The PDK used here is IHP SG13G2 with a modified .lib file: the timing, capacitance and power values were changed, while the .lef, .gds and wire RC files are unchanged. All results below are for the modified .lib, and differ from what the original PDK gives.

<file path="config.mk">
export PLATFORM = ihp-sg13g2
export DESIGN_NAME = prog_delay_counter
export DESIGN_NICKNAME = d
export VERILOG_FILES = /design/src/rtl/prog_delay_counter.sv
export SDC_FILE = /design/constraint.sdc
export NUM_CORES = 1
export LEC_CHECK = 0
export BUFFER_PORTS_ARGS = -buffer_cell sg13g2_buf_4
export CORE_AREA = 18 18 81 84
export CTS_CLUSTER_DIAMETER = 120
export DETAILED_ROUTE_END_ITERATION = 10
export DIE_AREA = 0 0 99 102
export GPL_TIMING_DRIVEN = 0
export LIB_FILES = /design/modified/sg13g2_stdcell_typ_1p20V_25C.lib
export PLACE_DENSITY_LB_ADDON = 0.25
export SLEW_MARGIN = 20
export SYNTH_ARGS = -nofsm -noshare
export SYNTH_HDL_FRONTEND = slang
export SYNTH_SLANG_ARGS = --single-unit
</file>
<file path="constraint.sdc">
create_clock -name clock -period 3.9 [get_ports clock]
set_clock_uncertainty 0.2 [all_clocks]
set_input_delay 0.195 -clock clock [delete_from_list [all_inputs] [get_ports clock]]
set_output_delay 0.195 -clock clock [all_outputs]
set_load 0.02 [all_outputs]
</file>
<file path="src/rtl/prog_delay_counter.sv">
// prog_delay_counter: programmable delay timer with one-shot and auto-reload
// modes, pause, synchronous abort and asynchronous active-low reset.
// Every output is driven straight from a register.
module prog_delay_counter #(
    parameter int unsigned WIDTH         = 8,
    parameter int unsigned DEFAULT_DELAY = 4
) (
    input  logic             clock,
    input  logic             clear_n,
    input  logic             start,
    input  logic [WIDTH-1:0] load_value,
    input  logic             mode,
    input  logic             pause,
    input  logic             sync_clear,
    output logic             out,
    output logic             done_pulse,
    output logic             busy,
    output logic [WIDTH-1:0] count
);

    localparam logic [WIDTH-1:0] LP_DEFAULT = WIDTH'(DEFAULT_DELAY);

    typedef enum logic [1:0] {
        ST_IDLE,
        ST_RUN,
        ST_DONE
    } state_t;

    state_t           r_state;
    logic [WIDTH-1:0] r_count;
    logic [WIDTH-1:0] r_target;
    logic             r_mode;
    logic             r_out;
    logic             r_done_pulse;
    logic             r_busy;

    state_t           w_state_next;
    logic [WIDTH-1:0] w_count_next;
    logic [WIDTH-1:0] w_target_next;
    logic             w_mode_next;
    logic             w_out_next;
    logic             w_done_next;
    logic [WIDTH:0]   w_count_inc;
    logic             w_expire;

    // One extra bit on the increment so the compare against target is exact
    // even when target is the all-ones value.
    assign w_count_inc = {1'b0, r_count} + {{WIDTH{1'b0}}, 1'b1};
    assign w_expire    = (w_count_inc == {1'b0, r_target});

    // State and datapath registers; reset restores the default target.
    always_ff @(posedge clock or negedge clear_n) begin
        if (!clear_n) begin
            r_state      <= ST_IDLE;
            r_count      <= '0;
            r_target     <= LP_DEFAULT;
            r_mode       <= 1'b0;
            r_out        <= 1'b0;
            r_done_pulse <= 1'b0;
            r_busy       <= 1'b0;
        end else begin
            r_state      <= w_state_next;
            r_count      <= w_count_next;
            r_target     <= w_target_next;
            r_mode       <= w_mode_next;
            r_out        <= w_out_next;
            r_done_pulse <= w_done_next;
            r_busy       <= (w_state_next == ST_RUN);
        end
    end

    // Next-state logic: sync_clear beats start, start beats counting/expiry.
    always_comb begin
        w_state_next  = r_state;
        w_count_next  = r_count;
        w_target_next = r_target;
        w_mode_next   = r_mode;
        w_out_next    = r_out;
        w_done_next   = 1'b0;

        if (sync_clear) begin
            w_state_next = ST_IDLE;
            w_count_next = '0;
            w_out_next   = 1'b0;
        end else if (start) begin
            w_state_next  = ST_RUN;
            w_count_next  = '0;
            w_out_next    = 1'b0;
            w_target_next = (load_value != '0) ? load_value : LP_DEFAULT;
            w_mode_next   = mode;
        end else begin
            unique case (r_state)
                ST_RUN: begin
                    if (!pause) begin
                        if (w_expire) begin
                            w_done_next = 1'b1;
                            w_out_next  = 1'b1;
                            if (r_mode) begin
                                w_count_next = '0;
                            end else begin
                                w_count_next = r_target;
                                w_state_next = ST_DONE;
                            end
                        end else begin
                            w_count_next = w_count_inc[WIDTH-1:0];
                        end
                    end
                end
                ST_IDLE, ST_DONE: begin
                    w_state_next = r_state;
                end
                default: begin
                    w_state_next = ST_IDLE;
                end
            endcase
        end
    end

    assign out        = r_out;
    assign done_pulse = r_done_pulse;
    assign busy       = r_busy;
    assign count      = r_count;

endmodule

</file>
<file path="ihp-sg13g2_excerpts/config.mk">
# Excerpt of ihp-sg13g2/config.mk
# The design's config.mk overrides what is set with ?=.
export DONT_USE_CELLS += \
sg13g2_lgcp_1 \
sg13g2_sighold \
sg13g2_slgcp_1 \
sg13g2_dfrbp_2
export IO_PLACER_V ?= Metal2
export IO_PLACER_H ?= Metal3
export MIN_ROUTING_LAYER    ?= Metal2
export MAX_ROUTING_LAYER    ?= Metal5
</file>
<file path="ihp-sg13g2_excerpts/tech.lef">
# Excerpt of ihp-sg13g2/lef/sg13g2_tech.lef
LAYER Metal2
  TYPE ROUTING ;
  DIRECTION VERTICAL ;
  PITCH 0.48 ;
  WIDTH 0.20 ;
END Metal2
LAYER Metal3
  TYPE ROUTING ;
  DIRECTION HORIZONTAL ;
  PITCH 0.42 ;
  WIDTH 0.20 ;
END Metal3
LAYER Metal4
  TYPE ROUTING ;
  DIRECTION VERTICAL ;
  PITCH 0.48 ;
  WIDTH 0.20 ;
END Metal4
LAYER Metal5
  TYPE ROUTING ;
  DIRECTION HORIZONTAL ;
  PITCH 0.42 ;
  WIDTH 0.20 ;
END Metal5
# Excerpt of ihp-sg13g2/lef/sg13g2_stdcell.lef
SITE CoreSite
  CLASS CORE ;
  SIZE 0.48 BY 3.78 ;
END CoreSite
</file>
<file path="ihp-sg13g2_excerpts/setRC.tcl">
# Excerpt of ihp-sg13g2/setRC.tcl
# kohm/um and pF/um, for estimates until the routed wires are extracted.
set_layer_rc -layer Metal2 -resistance 2.53519E-03 -capacitance 1.69121E-04
set_layer_rc -layer Metal3 -resistance 1.54329E-03 -capacitance 1.82832E-04
set_layer_rc -layer Metal4 -resistance 6.31424E-04 -capacitance 1.66454E-04
set_layer_rc -layer Metal5 -resistance 6.84051E-04 -capacitance 8.57431E-05
set_wire_rc -signal -resistance 2.07259E-03 -capacitance 1.73072E-04
set_wire_rc -clock -resistance 2.48603E-03 -capacitance 1.44812E-04
</file>
<file path="ihp-sg13g2_excerpts/modified/cells.lib">
/* modified .lib: these are not the original PDK's values */
/* Excerpt of the modified library that the flow read. It holds, for a selection of cell families,
   the type with the most instances after synthesis of run 1. It also covers part of the worst setup
   path after synthesis of run 1. Delay tables are given for some arcs of that path, cut to the rows
   and columns near its slews and loads. Where several tables fit an arc's edges, the slowest sets
   its delay; tables that set no delay on this path are left out. Further tables are examples, with
   their first few index points only. Other cells, attributes and tables are omitted. */
/* /design/modified/sg13g2_stdcell_typ_1p20V_25C.lib (modified) */
library (sg13g2_stdcell_typ_1p20V_25C) {
  delay_model : table_lookup;
  capacitive_load_unit (1,pf);
  leakage_power_unit : "1pW";
  time_unit : "1ns";
  voltage_unit : "1V";
  nom_voltage : 1.2;
  power_lut_template (POWER_7x7ds1) {
    variable_1 : input_transition_time;
    variable_2 : total_output_net_capacitance;
  }
  lu_table_template (TIMING_DELAY_7x7ds1) {
    variable_1 : input_net_transition;
    variable_2 : total_output_net_capacitance;
  }
  power_lut_template (passive_POWER_7x1ds1) {
    variable_1 : input_transition_time;
  }
  cell (sg13g2_a21oi_1) {
    area : 9.072;
    cell_leakage_power : 62.9624;
    pin (Y) {
      direction : "output";
      function : "!((A1*A2)+B1)";
      max_capacitance : 0.3;
    }
    pin (A1) {
      direction : "input";
      capacitance : 0.00343587;
    }
    pin (A2) {
      direction : "input";
      capacitance : 0.00347642;
    }
    pin (B1) {
      direction : "input";
      capacitance : 0.00328125;
    }
  }
  cell (sg13g2_a221oi_1) {
    area : 14.5152;
    pin (Y) {
      direction : "output";
      function : "!((A1*A2)+(B1*B2)+C1)";
      max_capacitance : 0.3;
      timing () {
        related_pin : "B1";
        timing_sense : negative_unate;
        timing_type : combinational;
        when : "(A1 * !A2 * B2 * !C1)";
        cell_rise (TIMING_DELAY_7x7ds1) {
          index_1 ("0.0186, 0.0966");
          index_2 ("0.001, 0.0234, 0.039");
          values ( \
            "0.0601244, 0.186626, 0.273286", \
            "0.0769261, 0.205349, 0.292384" \
          );
        }
      }
    }
    pin (A1) {
      direction : "input";
      capacitance : 0.00338187;
    }
    pin (A2) {
      direction : "input";
      capacitance : 0.00342282;
    }
    pin (B1) {
      direction : "input";
      capacitance : 0.00333396;
    }
    pin (B2) {
      direction : "input";
      capacitance : 0.00344347;
    }
    pin (C1) {
      direction : "input";
      capacitance : 0.00325573;
    }
  }
  cell (sg13g2_and2_2) {
    area : 10.8864;
    pin (X) {
      direction : "output";
      function : "(A*B)";
      max_capacitance : 0.6;
      timing () {
        related_pin : "B";
        timing_sense : positive_unate;
        timing_type : combinational;
        cell_rise (TIMING_DELAY_7x7ds1) {
          index_1 ("0.0966, 0.174");
          index_2 ("0.001, 0.0468, 0.078");
          values ( \
            "0.112787, 0.186616, 0.228053", \
            "0.135932, 0.211411, 0.252895" \
          );
        }
      }
    }
    pin (A) {
      direction : "input";
      capacitance : 0.00342716;
    }
    pin (B) {
      direction : "input";
      capacitance : 0.00344685;
    }
  }
  cell (sg13g2_and3_1) {
    area : 12.7008;
    cell_leakage_power : 180.394;
    pin (X) {
      direction : "output";
      function : "(A*B*C)";
      max_capacitance : 0.3;
    }
    pin (A) {
      direction : "input";
      capacitance : 0.00342322;
    }
    pin (B) {
      direction : "input";
      capacitance : 0.00339445;
    }
    pin (C) {
      direction : "input";
      capacitance : 0.00340535;
    }
  }
  cell (sg13g2_buf_8) {
    area : 23.5872;
    cell_leakage_power : 436.395;
    pin (X) {
      direction : "output";
      function : "A";
      max_capacitance : 2.4;
      timing () {
        related_pin : "A";
        timing_sense : positive_unate;
        timing_type : combinational;
        cell_rise (TIMING_DELAY_7x7ds1) {
          index_1 ("0.0186, 0.0966, 0.174");
          index_2 ("0.001, 0.1872");
          values ( \
            "0.039668, 0.0913848", \
            "0.0665117, 0.119063", \
            "0.083976, 0.137922" \
          );
        }
      }
    }
    pin (A) {
      direction : "input";
      capacitance : 0.00882275;
    }
  }
  cell (sg13g2_dfrbpq_1) {
    area : 48.9888;
    cell_leakage_power : 423.728;
    pin (Q) {
      direction : "output";
      function : "IQ";
      max_capacitance : 0.3;
      timing () {
        related_pin : "CLK";
        timing_sense : non_unate;
        timing_type : rising_edge;
        cell_rise (TIMING_DELAY_7x7ds1) {
          index_1 ("0.0186, 0.0966, 0.174");
          index_2 ("0.0234, 0.039");
          values ( \
            "0.186107, 0.222492", \
            "0.21815, 0.254633", \
            "0.23961, 0.276084" \
          );
        }
      }
    }
    pin (CLK) {
      direction : "input";
      capacitance : 0.00387755;
      internal_power () {
        rise_power (passive_POWER_7x1ds1) {
          index_1 ("0.0186, 0.0966");
          values ( \
            "0.0138085, 0.0133256" \
          );
        }
      }
    }
    pin (D) {
      direction : "input";
      capacitance : 0.00198747;
    }
    pin (RESET_B) {
      direction : "input";
      capacitance : 0.00712132;
    }
    ff (IQ,IQN) {
      clear : "RESET_B'";
      clocked_on : "CLK";
      next_state : "D";
    }
  }
  cell (sg13g2_inv_1) {
    area : 5.4432;
    cell_leakage_power : 63.0032;
    pin (Y) {
      direction : "output";
      function : "!(A)";
      max_capacitance : 0.3;
      timing () {
        related_pin : "A";
        timing_sense : negative_unate;
        timing_type : combinational;
        cell_rise (TIMING_DELAY_7x7ds1) {
          index_1 ("0.0186, 0.0966");
          index_2 ("0.001, 0.0234");
          values ( \
            "0.0160405, 0.0662196", \
            "0.0310701, 0.0993556" \
          );
        }
      }
    }
    pin (A) {
      direction : "input";
      capacitance : 0.00338359;
    }
  }
  cell (sg13g2_mux2_1) {
    area : 18.144;
    cell_leakage_power : 145.34;
    pin (X) {
      direction : "output";
      function : "(!S*A0)+(S*A1)";
      max_capacitance : 0.3;
      internal_power () {
        related_pin : "S";
        rise_power (POWER_7x7ds1) {
          index_1 ("0.0186, 0.0966, 0.174");
          index_2 ("0.001, 0.0234");
          values ( \
            "0.0165197, 0.0172124", \
            "0.0163535, 0.017011", \
            "0.0162967, 0.0168254" \
          );
        }
      }
    }
    pin (A0) {
      direction : "input";
      capacitance : 0.00275274;
    }
    pin (A1) {
      direction : "input";
      capacitance : 0.00285576;
    }
    pin (S) {
      direction : "input";
      capacitance : 0.00499981;
    }
  }
  cell (sg13g2_mux2_2) {
    area : 19.9584;
    pin (X) {
      direction : "output";
      function : "(!S*A0)+(S*A1)";
      max_capacitance : 0.6;
      timing () {
        related_pin : "S";
        timing_sense : negative_unate;
        timing_type : combinational;
        when : "(A0 * !A1)";
        cell_fall (TIMING_DELAY_7x7ds1) {
          index_1 ("0.0186, 0.0966, 0.174");
          index_2 ("0.001, 0.0468");
          values ( \
            "0.113572, 0.169373", \
            "0.137255, 0.193236", \
            "0.152383, 0.208226" \
          );
        }
      }
    }
    pin (A0) {
      direction : "input";
      capacitance : 0.00274436;
    }
    pin (A1) {
      direction : "input";
      capacitance : 0.00284652;
    }
    pin (S) {
      direction : "input";
      capacitance : 0.00499176;
    }
  }
  cell (sg13g2_nand2_1) {
    area : 7.2576;
    cell_leakage_power : 56.0595;
    pin (Y) {
      direction : "output";
      function : "!(A*B)";
      max_capacitance : 0.3;
      internal_power () {
        related_pin : "B";
        rise_power (POWER_7x7ds1) {
          index_1 ("0.0186, 0.0966");
          index_2 ("0.001, 0.0234");
          values ( \
            "0.00270459, 0.00290915", \
            "0.00249308, 0.00272041" \
          );
        }
      }
    }
    pin (A) {
      direction : "input";
      capacitance : 0.00314566;
    }
    pin (B) {
      direction : "input";
      capacitance : 0.00324615;
    }
  }
  cell (sg13g2_nand3b_1) {
    area : 12.7008;
    pin (Y) {
      direction : "output";
      function : "!(!A_N*B*C)";
      max_capacitance : 0.3;
      timing () {
        related_pin : "C";
        timing_sense : negative_unate;
        timing_type : combinational;
        cell_fall (TIMING_DELAY_7x7ds1) {
          index_1 ("0.0186, 0.0966");
          index_2 ("0.001, 0.0234");
          values ( \
            "0.043369, 0.141344", \
            "0.0613596, 0.163405" \
          );
        }
      }
    }
    pin (A_N) {
      direction : "input";
      capacitance : 0.00242259;
    }
    pin (B) {
      direction : "input";
      capacitance : 0.00324067;
    }
    pin (C) {
      direction : "input";
      capacitance : 0.00325893;
    }
  }
  cell (sg13g2_nor2_1) {
    area : 7.2576;
    cell_leakage_power : 61.3634;
    pin (Y) {
      direction : "output";
      function : "!(A+B)";
      max_capacitance : 0.3;
      timing () {
        related_pin : "A";
        timing_sense : negative_unate;
        timing_type : combinational;
        cell_rise (TIMING_DELAY_7x7ds1) {
          index_1 ("0.0186, 0.0966");
          index_2 ("0.001, 0.0234");
          values ( \
            "0.0314609, 0.129688", \
            "0.049208, 0.15303" \
          );
        }
      }
    }
    pin (A) {
      direction : "input";
      capacitance : 0.0031319;
    }
    pin (B) {
      direction : "input";
      capacitance : 0.00300663;
    }
  }
  cell (sg13g2_o21ai_1) {
    area : 9.072;
    cell_leakage_power : 122.841;
    pin (Y) {
      direction : "output";
      function : "!((A1+A2)*B1)";
      max_capacitance : 0.3;
      timing () {
        related_pin : "A2";
        timing_sense : negative_unate;
        timing_type : combinational;
        cell_rise (TIMING_DELAY_7x7ds1) {
          index_1 ("0.0186, 0.0966");
          index_2 ("0.001, 0.0234");
          values ( \
            "0.0385993, 0.1428", \
            "0.0580123, 0.166315" \
          );
        }
      }
    }
    pin (A1) {
      direction : "input";
      capacitance : 0.00313554;
    }
    pin (A2) {
      direction : "input";
      capacitance : 0.00310676;
    }
    pin (B1) {
      direction : "input";
      capacitance : 0.00298496;
    }
  }
  cell (sg13g2_or3_2) {
    area : 14.5152;
    cell_leakage_power : 114.158;
    pin (X) {
      direction : "output";
      function : "(A+B+C)";
      max_capacitance : 0.6;
      timing () {
        related_pin : "A";
        timing_sense : positive_unate;
        timing_type : combinational;
        cell_rise (TIMING_DELAY_7x7ds1) {
          index_1 ("0.0186, 0.0966, 0.174");
          index_2 ("0.001, 0.0468, 0.078");
          values ( \
            "0.0744687, 0.148126, 0.192053", \
            "0.118245, 0.192609, 0.236409", \
            "0.149609, 0.226001, 0.269674" \
          );
        }
      }
    }
    pin (A) {
      direction : "input";
      capacitance : 0.00255983;
    }
    pin (B) {
      direction : "input";
      capacitance : 0.00249632;
    }
    pin (C) {
      direction : "input";
      capacitance : 0.00237274;
    }
  }
  cell (sg13g2_xnor2_1) {
    area : 14.5152;
    cell_leakage_power : 188.924;
    pin (Y) {
      direction : "output";
      function : "!(A^B)";
      max_capacitance : 0.3;
      timing () {
        related_pin : "B";
        timing_sense : positive_unate;
        timing_type : combinational;
        when : "A";
        cell_rise (TIMING_DELAY_7x7ds1) {
          index_1 ("0.0186, 0.0966, 0.174");
          index_2 ("0.001, 0.0234");
          values ( \
            "0.0564997, 0.111964", \
            "0.0832747, 0.139989", \
            "0.100994, 0.15845" \
          );
        }
      }
    }
    pin (A) {
      direction : "input";
      capacitance : 0.00590288;
    }
    pin (B) {
      direction : "input";
      capacitance : 0.00534273;
    }
  }
}
</file>
The following results are with the modified .lib, not the original.
The excerpt's cells in the synthesized netlist of run 1
Instances and area: dfrbpq_1 (count 21, total area 1028.8 µm²); nand2_1 (count 21, total area 152.4 µm²); nor2_1 (count 9, total area 65.3 µm²); o21ai_1 (count 8, total area 72.6 µm²); mux2_1 (count 7, total area 127.0 µm²); xnor2_1 (count 7, total area 101.6 µm²); a21oi_1 (count 6, total area 54.4 µm²); inv_1 (count 5, total area 27.2 µm²); buf_8 (count 3, total area 70.8 µm²); nand3b_1 (count 3, total area 38.1 µm²); a221oi_1 (count 2, total area 29.0 µm²); and3_1 (count 2, total area 25.4 µm²); mux2_2 (count 1, total area 20.0 µm²); or3_2 (count 1, total area 14.5 µm²); and2_2 (count 1, total area 10.9 µm²); other types (14) (count 45, total area 457.2 µm²); total (count 142, total area 2295.1 µm²).

Cell delays on the worst setup path before layout of run 1
OpenSTA, ideal clock, no wires.

Kind: reg2reg. Clock arrival at the launching flip-flop: 0.0000 ns.

Arc by arc: dfrbpq_1 (pins CLK->Q, edges rise->rise, input slew 0.0000 ns, fanout 2, output load 0.0290 pF, cell delay 0.1914 ns); buf_8 (pins A->X, edges rise->rise, input slew 0.1054 ns, fanout 9, output load 0.0283 pF, cell delay 0.0762 ns); and3_2 (pins C->X, edges rise->rise, input slew 0.0223 ns, fanout 6, output load 0.0219 pF, cell delay 0.1570 ns); xnor2_1 (pins B->Y, edges rise->rise, input slew 0.0681 ns, fanout 1, output load 0.0034 pF, cell delay 0.0795 ns); nand3b_1 (pins C->Y, edges rise->fall, input slew 0.0549 ns, fanout 1, output load 0.0033 pF, cell delay 0.0622 ns); a221oi_1 (pins B1->Y, edges fall->rise, input slew 0.0458 ns, fanout 3, output load 0.0106 pF, cell delay 0.1204 ns); and2_2 (pins B->X, edges rise->rise, input slew 0.1259 ns, fanout 4, output load 0.0200 pF, cell delay 0.1524 ns); mux2_2 (pins S->X, edges rise->fall, input slew 0.0562 ns, fanout 1, output load 0.0029 pF, cell delay 0.1274 ns); o21ai_1 (pins A2->Y, edges fall->rise, input slew 0.0260 ns, fanout 1, output load 0.0020 pF, cell delay 0.0450 ns).

Data arrival time: 1.0115 ns. Data required time: 3.5973 ns. Path slack: 2.5858 ns.

The following results are with the modified .lib, not the original.
==> flow_summary.json, run 1 <==
{
  "drv_cap": 0,
  "relSlewSlack_pct": 89.0,
  "synth_area_leaders": "dfrbpq_1 45%, nand2_1 6.6%, nand3_1 6.3%",
  "cts_buffers": 5,
  "core_um2": 4010,
  "synth_top_area_share_pct": 44.8,
  "tritoncts": "done",
  "synth-simple-area-share_pct": 28.5,
  "io_pins": 25,
  "drv_fanout": 0,
  "tightest_slew_ns": 0.275,
  "gp_congestion": 0.509,
  "slowest_stage": "dlygate4sd3_1",
  "dp_slack_ns": 2.32,
  "critPathMaxStageDelay_ns": 0.28,
  "post-route-util_pct": 73.9,
  "grt-ovfl-total": 0,
  "synth_comb_area_leader": "simple AND/OR/NAND/NOR gates",
  "ctsLongestPathBuffers": 2,
  "whs_path_depth": 3,
  "fill_cells": 173,
  "fin_ws_ns": 2.07,
  "syn-num-nets": 156,
  "rrSetupSlack_ns": 2.07,
  "nNetsFinal": 205,
  "grt_use_metal3_pct": 10.4,
  "worstPathArrival_ns": 1.69,
  "crit_chain": "buf_8 > buf_1 > and3_2 > xnor2_1 > nand3b_1 > a221oi_1 > and2_2 > buf_8 > buf_1 > a221oi_1 > dlygate4sd3_1",
  "via_per_inst": 6.20,
  "drc_errors": 0,
  "hold-path-endpoint": "r_target[2]$_DFFE_PN1P_",
  "min-delay-start": "load_value[2]",
  "track_usage_pct": 6.72,
  "fmax_ghz": 0.547,
  "r2r_start": "count[0]$_DFFE_PN0P_",
  "yosysWarnings": 1,
  "hold_viol": 0,
  "drtAntennaViolNets": 0,
  "ctsResizeCount": 0,
  "htree_levels": 2,
  "multiInputGateArea_um2": 1150,
  "ir_drop_v": 0.00261,
  "metal4_usage_pct": 0.141,
  "portBuffers": 24,
  "root_buffer": "buf_2",
  "top_usage_layer": "Metal2",
  "via_count": 1191,
  "path_delay_family": "buffers and inverters",
  "start_util_pct": 57.2,
  "taps": 0,
  "start_kind": "flop",
  "critPathCaptureType": "flop",
  "power.leakage_uw": 0.0605,
  "grtUsagemetal2_pct": 16.9,
  "status": "finished clean",
  "required_ns": 3.76,
  "routed_wl_mm": 4.49,
  "die-area_um2": 10100,
  "path_clk_slew_ns": 0.06,
  "die_w_um": 99,
  "grt_max_degree": 9,
  "synth.largest_area_cell": "dfrbpq_1",
  "syn_inst": 142,
  "wl_per_cell_um": 23.4,
  "r2r-end": "busy$_DFF_PN0_",
  "syn_area_um2": 2300,
  "grt_first_pass_wirelength_mm": 7.29,
  "power_density_nw_per_um2": 207,
  "drt-initial-drc-count": 111,
  "synth_cell_types": 29,
  "muxShareOfSynthArea_pct": 6.40,
  "grt_pass1_vias": 1146,
  "ys.flop_type": "dfrbpq_1",
  "seq_area_frac_synth_pct": 44.8,
  "fin_crit_ns": 1.83,
  "setup_tns_ns": 0,
  "rsz0062_at_grt": "no",
  "drive_gt1_share_pct": 20.8,
  "antenna_found_initial": 0,
  "rows": 17,
  "drt_first_pass_iters": 4,
  "clk_latency_ns": 0.15,
  "die_h_um": 102,
  "syn2layout_area_growth_pct": 29.1,
  "min_path_type": "input pin to flop",
  "ys_ff_latch": 21,
  "holdWs_ns": 0.0131,
  "synthXorXnorAreaFrac_pct": 6.96,
  "setup_viol": 0,
  "hpwl_mm": 3.47,
  "ff_latch_area_um2": 1030,
  "maxSlewViolCount": 0,
  "reg2regPathDepth": 11,
  "cts.sinks": 21,
  "synth_compound_area_share_pct": 8.30,
  "crit_type": "flop to flop",
  "diodes": 0,
  "crit_fanout": 8,
  "path_buf_inv": 5,
  "synth_area_per_cell_um2": 16.2,
  "min_period_over_period_pct": 46.9
}
## report_power, final
group,total (uW),switching [uW],internal (uW)
clock network,150,59.6,90.5
registers,392,10.9,381
logic,71.9,23.5,48.4
## cell usage after synthesis, types with 3 or more instances
master    instances
inv_1             5
mux2_1            7
nand2_1          21
nor2_1            9
nand3b_1          3
nand3_1          16
xor2_1            4
nor2b_1           5
xnor2_1           7
a21oi_1           6
dfrbpq_1         21
nor4_1            6
o21ai_1           8
nor3_1            4
buf_8             3
## per-stage QoR
| stage | total power (uW) | std cells | area (um2) |
|---|---|---|---|
| floorplan | 430 | 142 | 2300 |
| global placement | 453 | 166 | 2640 |
| detailed placement | 458 | 173 | 2690 |
| CTS | 615 | 192 | 2960 |
| global route | 632 | 192 | 2960 |
| finish | 614 | 192 | 2960 |
## logic make-up after synthesis
logic type             count (synthesis)
AO/OA/AOI/OAI                         19
buffers and inverters                 10
XOR/XNOR                              11
AND/OR/NAND/NOR                       73
multiplexers                           8
flip-flops                            21
## layout make-up
type	instances	area share (%)
buffer	5	2.94
clock buffer	8	3.00
inverter	5	0.919
multi-input combinational	111	38.9
sequential	21	34.7
timing repair buffer	42	19.5
## registers in the layout, summed over array words and instances (netlist names)
| signal | cells |
|---|---|
| r_mode | 1 |
| r_target | 8 |
| done_pulse | 1 |
| r_state | 1 |
| count | 8 |
| busy | 1 |
| out | 1 |
## worst max path at each step
stage / endpoint / slack (ns) / cells past startpoint / from
floorplan: count[0]$_DFFE_PN0P_ / 2.59 / 8 / count[1]$_DFFE_PN0P_
global placement: count[0]$_DFFE_PN0P_ / 2.56 / 7 / count[2]$_DFFE_PN0P_
detailed placement: count[6]$_DFFE_PN0P_ / 2.32 / 11 / count[0]$_DFFE_PN0P_
CTS: busy$_DFF_PN0_ / 2.08 / 11 / count[0]$_DFFE_PN0P_
global route: busy$_DFF_PN0_ / 1.97 / 11 / count[0]$_DFFE_PN0P_
finish: busy$_DFF_PN0_ / 2.07 / 11 / count[0]$_DFFE_PN0P_
## routing by layer
metal	part of all wire, %	wire, um	up-vias
Metal3	43	1920	56
Metal5	0	0	-
Metal1	-	-	613
Metal4	6.2	280	0
Metal2	51	2290	522
## layout by cell type, fill, tap and decap left out, types with 3 or more instances in the layout
cell,synthesis,layout
xor2_1,4,4
nand3b_1,3,3
dfrbpq_1,21,21
a21oi_1,6,6
nor2_1,9,9
o21ai_1,8,8
dlygate4sd3_1,0,11
mux2_1,7,7
buf_2,1,6
nor3_1,4,4
inv_1,5,5
nor2b_1,5,5
buf_8,3,3
xnor2_1,7,7
nand3_1,16,16
buf_1,1,8
buf_4,0,27
nor4_1,6,6
nand2_1,21,21
## timing repair
action,CTS,global route
hold buffers,11,0
hold endpoints to repair,10,0
setup buffers,0,0
endpoints found under the setup margin,0,0
## worst min-delay path, stage by stage
cell     delay (ns)
buf_4          0.05
a21oi_1        0.02
mux2_1         0.08
Power figures use the tool's default switching activity.
==> run 2: changes to the inputs <==
Settings changed: CORE_AREA 18 18 81 84 to default, CORE_UTILIZATION from default to 55, DIE_AREA 0 0 99 102 to default.
Clock period 3.9 ns to 1.7 ns, I/O delays scaled along.
The following results are with the modified .lib, not the original.
==> run 2 against run 1 <==
Final cell count increased by 3.6%. Power increased by 130%. Sequential cell count unchanged. Sequential share of layout area decreased by 0.91 points. Maximum frequency increased by 19%. Worst setup slack got worse by 1.9 ns. Die area decreased by 1.8%. Clock power increased by 120%. Design area increased by 2.7%. Combinational power increased by 150%. Register-to-register slack got worse by 1.9 ns. Sequential power increased by 130%. Largest cell class unchanged.
==> flow_summary.json, run 2 (same netlist as run 1, synthesis figures left out) <==
{
  "critPathCaptureType": "flop",
  "drtAntennaViolNets": 0,
  "wl_per_cell_um": 23.5,
  "p_int_uw": 1200,
  "portBuffers": 24,
  "final_cell_mix": "27 x buf_4, 21 x nand2_1, 21 x dfrbpq_1, 16 x nand3_1, 14 x dlygate4sd3_1",
  "start_util_pct": 59.0,
  "grt-ovfl-total": 0,
  "rows": 16,
  "via_per_inst": 6.23,
  "htree_levels": 2,
  "power.switching_uw": 211,
  "ctsLongestPathBuffers": 2,
  "relSlewSlack_pct": 89.2,
  "p_comb_share_pct": 12.6,
  "reg2regPathDepth": 11,
  "endpoint": "count[3]$_DFFE_PN0P_",
  "fin_cells": 199,
  "ff_latch_area_um2": 1030,
  "track_usage_pct": 7.27,
  "io_pins": 25,
  "crit_start": "count[0]$_DFFE_PN0P_",
  "min_path_type": "flop to flop",
  "drt-initial-drc-count": 98,
  "die-area_um2": 9920,
  "power_density_nw_per_um2": 465,
  "crit_type": "flop to flop",
  "tightest_slew_ns": 0.270,
  "fill_cells": 169,
  "drt_first_pass_iters": 4,
  "drv_cap": 0,
  "drv_fanout": 0,
  "min_period_over_period_pct": 90.1,
  "hpwl_mm": 3.39,
  "gp_congestion": 0.495,
  "taps": 0,
  "place_area_um2": 2700,
  "setup_tns_ns": 0,
  "root_buffer": "buf_2",
  "ir_drop_v": 0.00505,
  "power.leakage_uw": 0.0526,
  "crit_fanout": 8,
  "nNetsFinal": 212,
  "drive_gt1_share_pct": 20.6,
  "swShare_pct": 14.9,
  "diodes": 0,
  "multiInputGateArea_um2": 1150,
  "drc_errors": 0,
  "rsz0062_at_grt": "no",
  "cts_buffers": 5,
  "required_ns": 1.55,
  "tritoncts": "done",
  "stdcell_area_um2": 3040,
  "routed_wl_mm": 4.68,
  "final_common_cell": "buf_4",
  "via_count": 1240,
  "dp.cells": 174,
  "r2r_start": "count[0]$_DFFE_PN0P_",
  "clock_power_share_pct": 23.7,
  "clk_latency_ns": 0.14,
  "grt_max_degree": 9,
  "grt_first_pass_wirelength_mm": 7.94,
  "grt_pass1_vias": 1233,
  "antenna_found_initial": 0,
  "hold_viol": 0,
  "core_um2": 3890,
  "status": "finished clean",
  "start_kind": "flop",
  "r2r-end": "count[3]$_DFFE_PN0P_",
  "rrSetupSlack_ns": 0.17,
  "whs_path_depth": 2,
  "worstPathArrival_ns": 1.38,
  "fin_crit_ns": 1.53,
  "path_clk_slew_ns": 0.06,
  "fmax_ghz": 0.653,
  "post-route-util_pct": 78.2,
  "maxSlewViolCount": 0,
  "die_w_um": 99.6,
  "die_h_um": 99.6,
  "syn2layout_area_growth_pct": 32.6,
  "cts.sinks": 21,
  "setup_viol": 0,
  "p_seq_share_pct": 63.7
}
## run 2: cell types whose count changed in the layout (fill, tap and decap cells not counted)
cell           previous run  this run
buf_2                     6         7
dlygate4sd3_1            11        14
buf_1                     8        11
## run 2: per-layer routing
metal,GRT usage [%],up-vias,routed length [um]
Metal3,11.4,61,1980
Metal5,0,-,0
Metal4,0,0,316
Metal2,18.5,546,2380
Metal1,-,633,-
## run 2: how the worst min path moves through the flow
stage / from / endpoint / slack [ns]
global placement: sync_clear / busy$_DFF_PN0_ / -0.01
detailed placement: sync_clear / busy$_DFF_PN0_ / -0.003
global route: out$_DFFE_PN0P_ / out$_DFFE_PN0P_ / 0.05
CTS: out$_DFFE_PN0P_ / out$_DFFE_PN0P_ / 0.03
floorplan: sync_clear / busy$_DFF_PN0_ / -0.07
finish: out$_DFFE_PN0P_ / out$_DFFE_PN0P_ / 0.03
## run 2: metrics by stage
| stage | hold WS (ns) | power [uW] | setup slack, ns |
|---|---|---|---|
| after floorplan | -0.0725 | 987 | 0.386 |
| after global placement | -0.0100 | 1040 | 0.358 |
| after detailed placement | -0.00283 | 1050 | 0.0961 |
| after CTS | 0.0305 | 1420 | 0.0745 |
| after global routing | 0.0484 | 1450 | 0.0512 |
| final | 0.0272 | 1420 | 0.168 |
## run 2: power groups by stage
stage	combinational [uW]	sequential, uW	clock [uW]
final	178	901	336
after CTS	174	900	342
after floorplan	80.7	906	0
after detailed placement	137	912	0
after global placement	128	910	0
after global routing	189	903	360
## run 2: layout make-up
cell class	count	area share (%)
Timing Repair Buffer	49	21.6
Inverter	5	0.894
Multi-Input combinational cell	111	37.9
Buffer	5	2.86
Clock buffer	8	2.92
Sequential cell	21	33.8
## run 2: critical path: stages (launching register included)
cell,delay (ns)
dfrbpq_1,0.18
buf_8,0.06
buf_1,0.11
and3_2,0.19
xnor2_1,0.08
nand3b_1,0.08
a221oi_1,0.13
and2_2,0.16
buf_8,0.06
buf_2,0.08
nand3_1,0.08
nand3_1,0.04
## run 2: repair_timing
| item | in CTS | in global routing |
|---|---|---|
| setup buffers | 0 | 3 |
| hold buffers | 14 | 0 |
| setup endpoints to repair | 0 | 7 |
| hold endpoints to repair | 16 | 0 |
| gates resized for setup | 0 | 1 |
==> run 3: changes to the inputs <==
Settings changed: PLACE_DENSITY from default to 0.81, PLACE_DENSITY_LB_ADDON 0.25 to default.
The following results are with the modified .lib, not the original.
==> run 3 against run 2 <==
Clock power rose by 2%. Via count barely moved. Critical path type unchanged. Non-clock buffer count rose by 3. Die area did not move. Critical endpoint is now done_pulse$_DFF_PN0_.
==> flow_summary.json, run 3 (same netlist as run 1, synthesis figures left out) <==
{
  "worstPathArrival_ns": 1.43,
  "cts_buffers": 5,
  "drtAntennaViolNets": 0,
  "slowest_stage": "dfrbpq_1",
  "drv_fanout": 0,
  "crit_chain": "buf_8 > buf_1 > and3_2 > buf_2 > a21oi_1 > xnor2_1 > a221oi_1 > and2_2 > buf_8 > buf_1 > and3_1",
  "rows": 16,
  "r2r_start": "count[0]$_DFFE_PN0P_",
  "drv_cap": 0,
  "required_ns": 1.55,
  "tritoncts": "done",
  "maxSlewViolCount": 0,
  "core_um2": 3890,
  "antenna_found_initial": 0,
  "clock_power_share_pct": 24.1,
  "fmax_ghz": 0.632,
  "rsz0062_at_grt": "no",
  "setup_viol": 0,
  "power_density_nw_per_um2": 463,
  "nNetsFinal": 215,
  "fill_cells": 158,
  "htree_levels": 2,
  "p_int_uw": 1200,
  "whs_path_depth": 2,
  "holdWs_ns": 0.0413,
  "endpoint": "done_pulse$_DFF_PN0_",
  "taps": 0,
  "swShare_pct": 15.1,
  "start_kind": "flop",
  "grt_max_degree": 9,
  "relSlewSlack_pct": 89.1,
  "die-area_um2": 9920,
  "r2r-end": "done_pulse$_DFF_PN0_",
  "cts.sinks": 21,
  "drc_errors": 0,
  "hold_viol": 0,
  "crit_type": "flop to flop",
  "wl_per_cell_um": 23.3,
  "start_util_pct": 59.0,
  "die_w_um": 99.6,
  "drt_first_pass_iters": 4,
  "status": "finished clean",
  "routed_wl_mm": 4.72,
  "clk_latency_ns": 0.15,
  "drive_gt1_share_pct": 20.3,
  "via_count": 1239,
  "syn2layout_area_growth_pct": 33.5,
  "root_buffer": "buf_2",
  "hpwl_mm": 3.37,
  "critPathCaptureType": "flop",
  "p_seq_share_pct": 63.5,
  "setup_tns_ns": 0,
  "gp_congestion": 0.511,
  "grt_first_pass_wirelength_mm": 7.68,
  "min_path_type": "flop to flop",
  "reg2regPathDepth": 11,
  "ir_drop_v": 0.00381,
  "tightest_slew_ns": 0.275,
  "grt_pass1_vias": 1179,
  "track_usage_pct": 7.18,
  "via_per_inst": 6.13,
  "diodes": 0,
  "crit_fanout": 8,
  "power.leakage_uw": 0.0536,
  "rrSetupSlack_ns": 0.12,
  "p_comb_share_pct": 12.4,
  "ctsLongestPathBuffers": 2,
  "final_cell_mix": "27 x buf_4, 21 x nand2_1, 21 x dfrbpq_1, 16 x nand3_1",
  "dp_slack_ns": 0.117,
  "power.switching_uw": 214,
  "final_common_cell": "buf_4",
  "critPathMaxStageDelay_ns": 0.18,
  "path_clk_slew_ns": 0.05,
  "fin_ws_ns": 0.118,
  "fin_crit_ns": 1.58,
  "crit_start": "count[0]$_DFFE_PN0P_",
  "min_period_over_period_pct": 93.1,
  "io_pins": 25,
  "portBuffers": 24,
  "die_h_um": 99.6,
  "drt-initial-drc-count": 106,
  "grt-ovfl-total": 0
}
## run 3: what timing repair did
action,CTS,global route
hold endpoints to repair,16,0
setup buffers,0,6
hold buffers,14,0
endpoints found under the setup margin,0,6
resized for setup,0,0
## run 3: stage by stage
step / cells / utilization [%] / power (uW) / area [um2]
2_1_floorplan: 142 / - / 987 / 2300
3_3_place_gp: 166 / 68.0 / 1040 / 2640
3_5_place_dp: 174 / 69.4 / 1050 / 2700
4_1_cts: 196 / 77.6 / 1420 / 3020
5_1_grt: 202 / 78.8 / 1460 / 3060
6_report: 202 / 78.8 / 1420 / 3060
## run 3: power by group through the flow
stage / Sequential [uW] / Clock (uW) / Combinational (uW)
6_report: 900 / 342 / 176
3_3_place_gp: 911 / 0 / 128
3_5_place_dp: 913 / 0 / 136
5_1_grt: 903 / 366 / 187
2_1_floorplan: 906 / 0 / 80.7
4_1_cts: 900 / 345 / 172
## run 3: worst min path at each step
stage | start | to | slack (ns)
6_report | out$_DFFE_PN0P_ | out$_DFFE_PN0P_ | 0.04
5_1_grt | out$_DFFE_PN0P_ | out$_DFFE_PN0P_ | 0.06
4_1_cts | out$_DFFE_PN0P_ | out$_DFFE_PN0P_ | 0.04
3_5_place_dp | sync_clear | busy$_DFF_PN0_ | -0.006
3_3_place_gp | sync_clear | busy$_DFF_PN0_ | -0.009
2_1_floorplan | sync_clear | busy$_DFF_PN0_ | -0.07
## run 3: cell type report
| class | instances | area [um2] | share of cell area, % |
|---|---|---|---|
| Multi-Input combinational cell | 111 | 1150 | 37.6 |
| Sequential cell | 21 | 1030 | 33.6 |
| Timing Repair Buffer | 52 | 680 | 22.2 |
| Clock buffer | 8 | 88.9 | 2.90 |
| Buffer | 5 | 87.1 | 2.84 |
| Inverter | 5 | 27.2 | 0.888 |
## run 3: metal layers
| metal | routed length, um | GRT usage [%] |
|---|---|---|
| Metal2 | 2400 | 19.3 |
| Metal3 | 1960 | 10.5 |
| Metal4 | 362 | 0 |
| Metal5 | 0 | 0 |
## run 3: critical path: cells and delay by family (launching register included)
family	cells	cell delay [ns]
AOI/OAI and AO/OA	2	0.15
DFF	1	0.18
xor gates and xnor gates	1	0.08
buffers and inverters	5	0.42
and+or+nand+nor	3	0.47
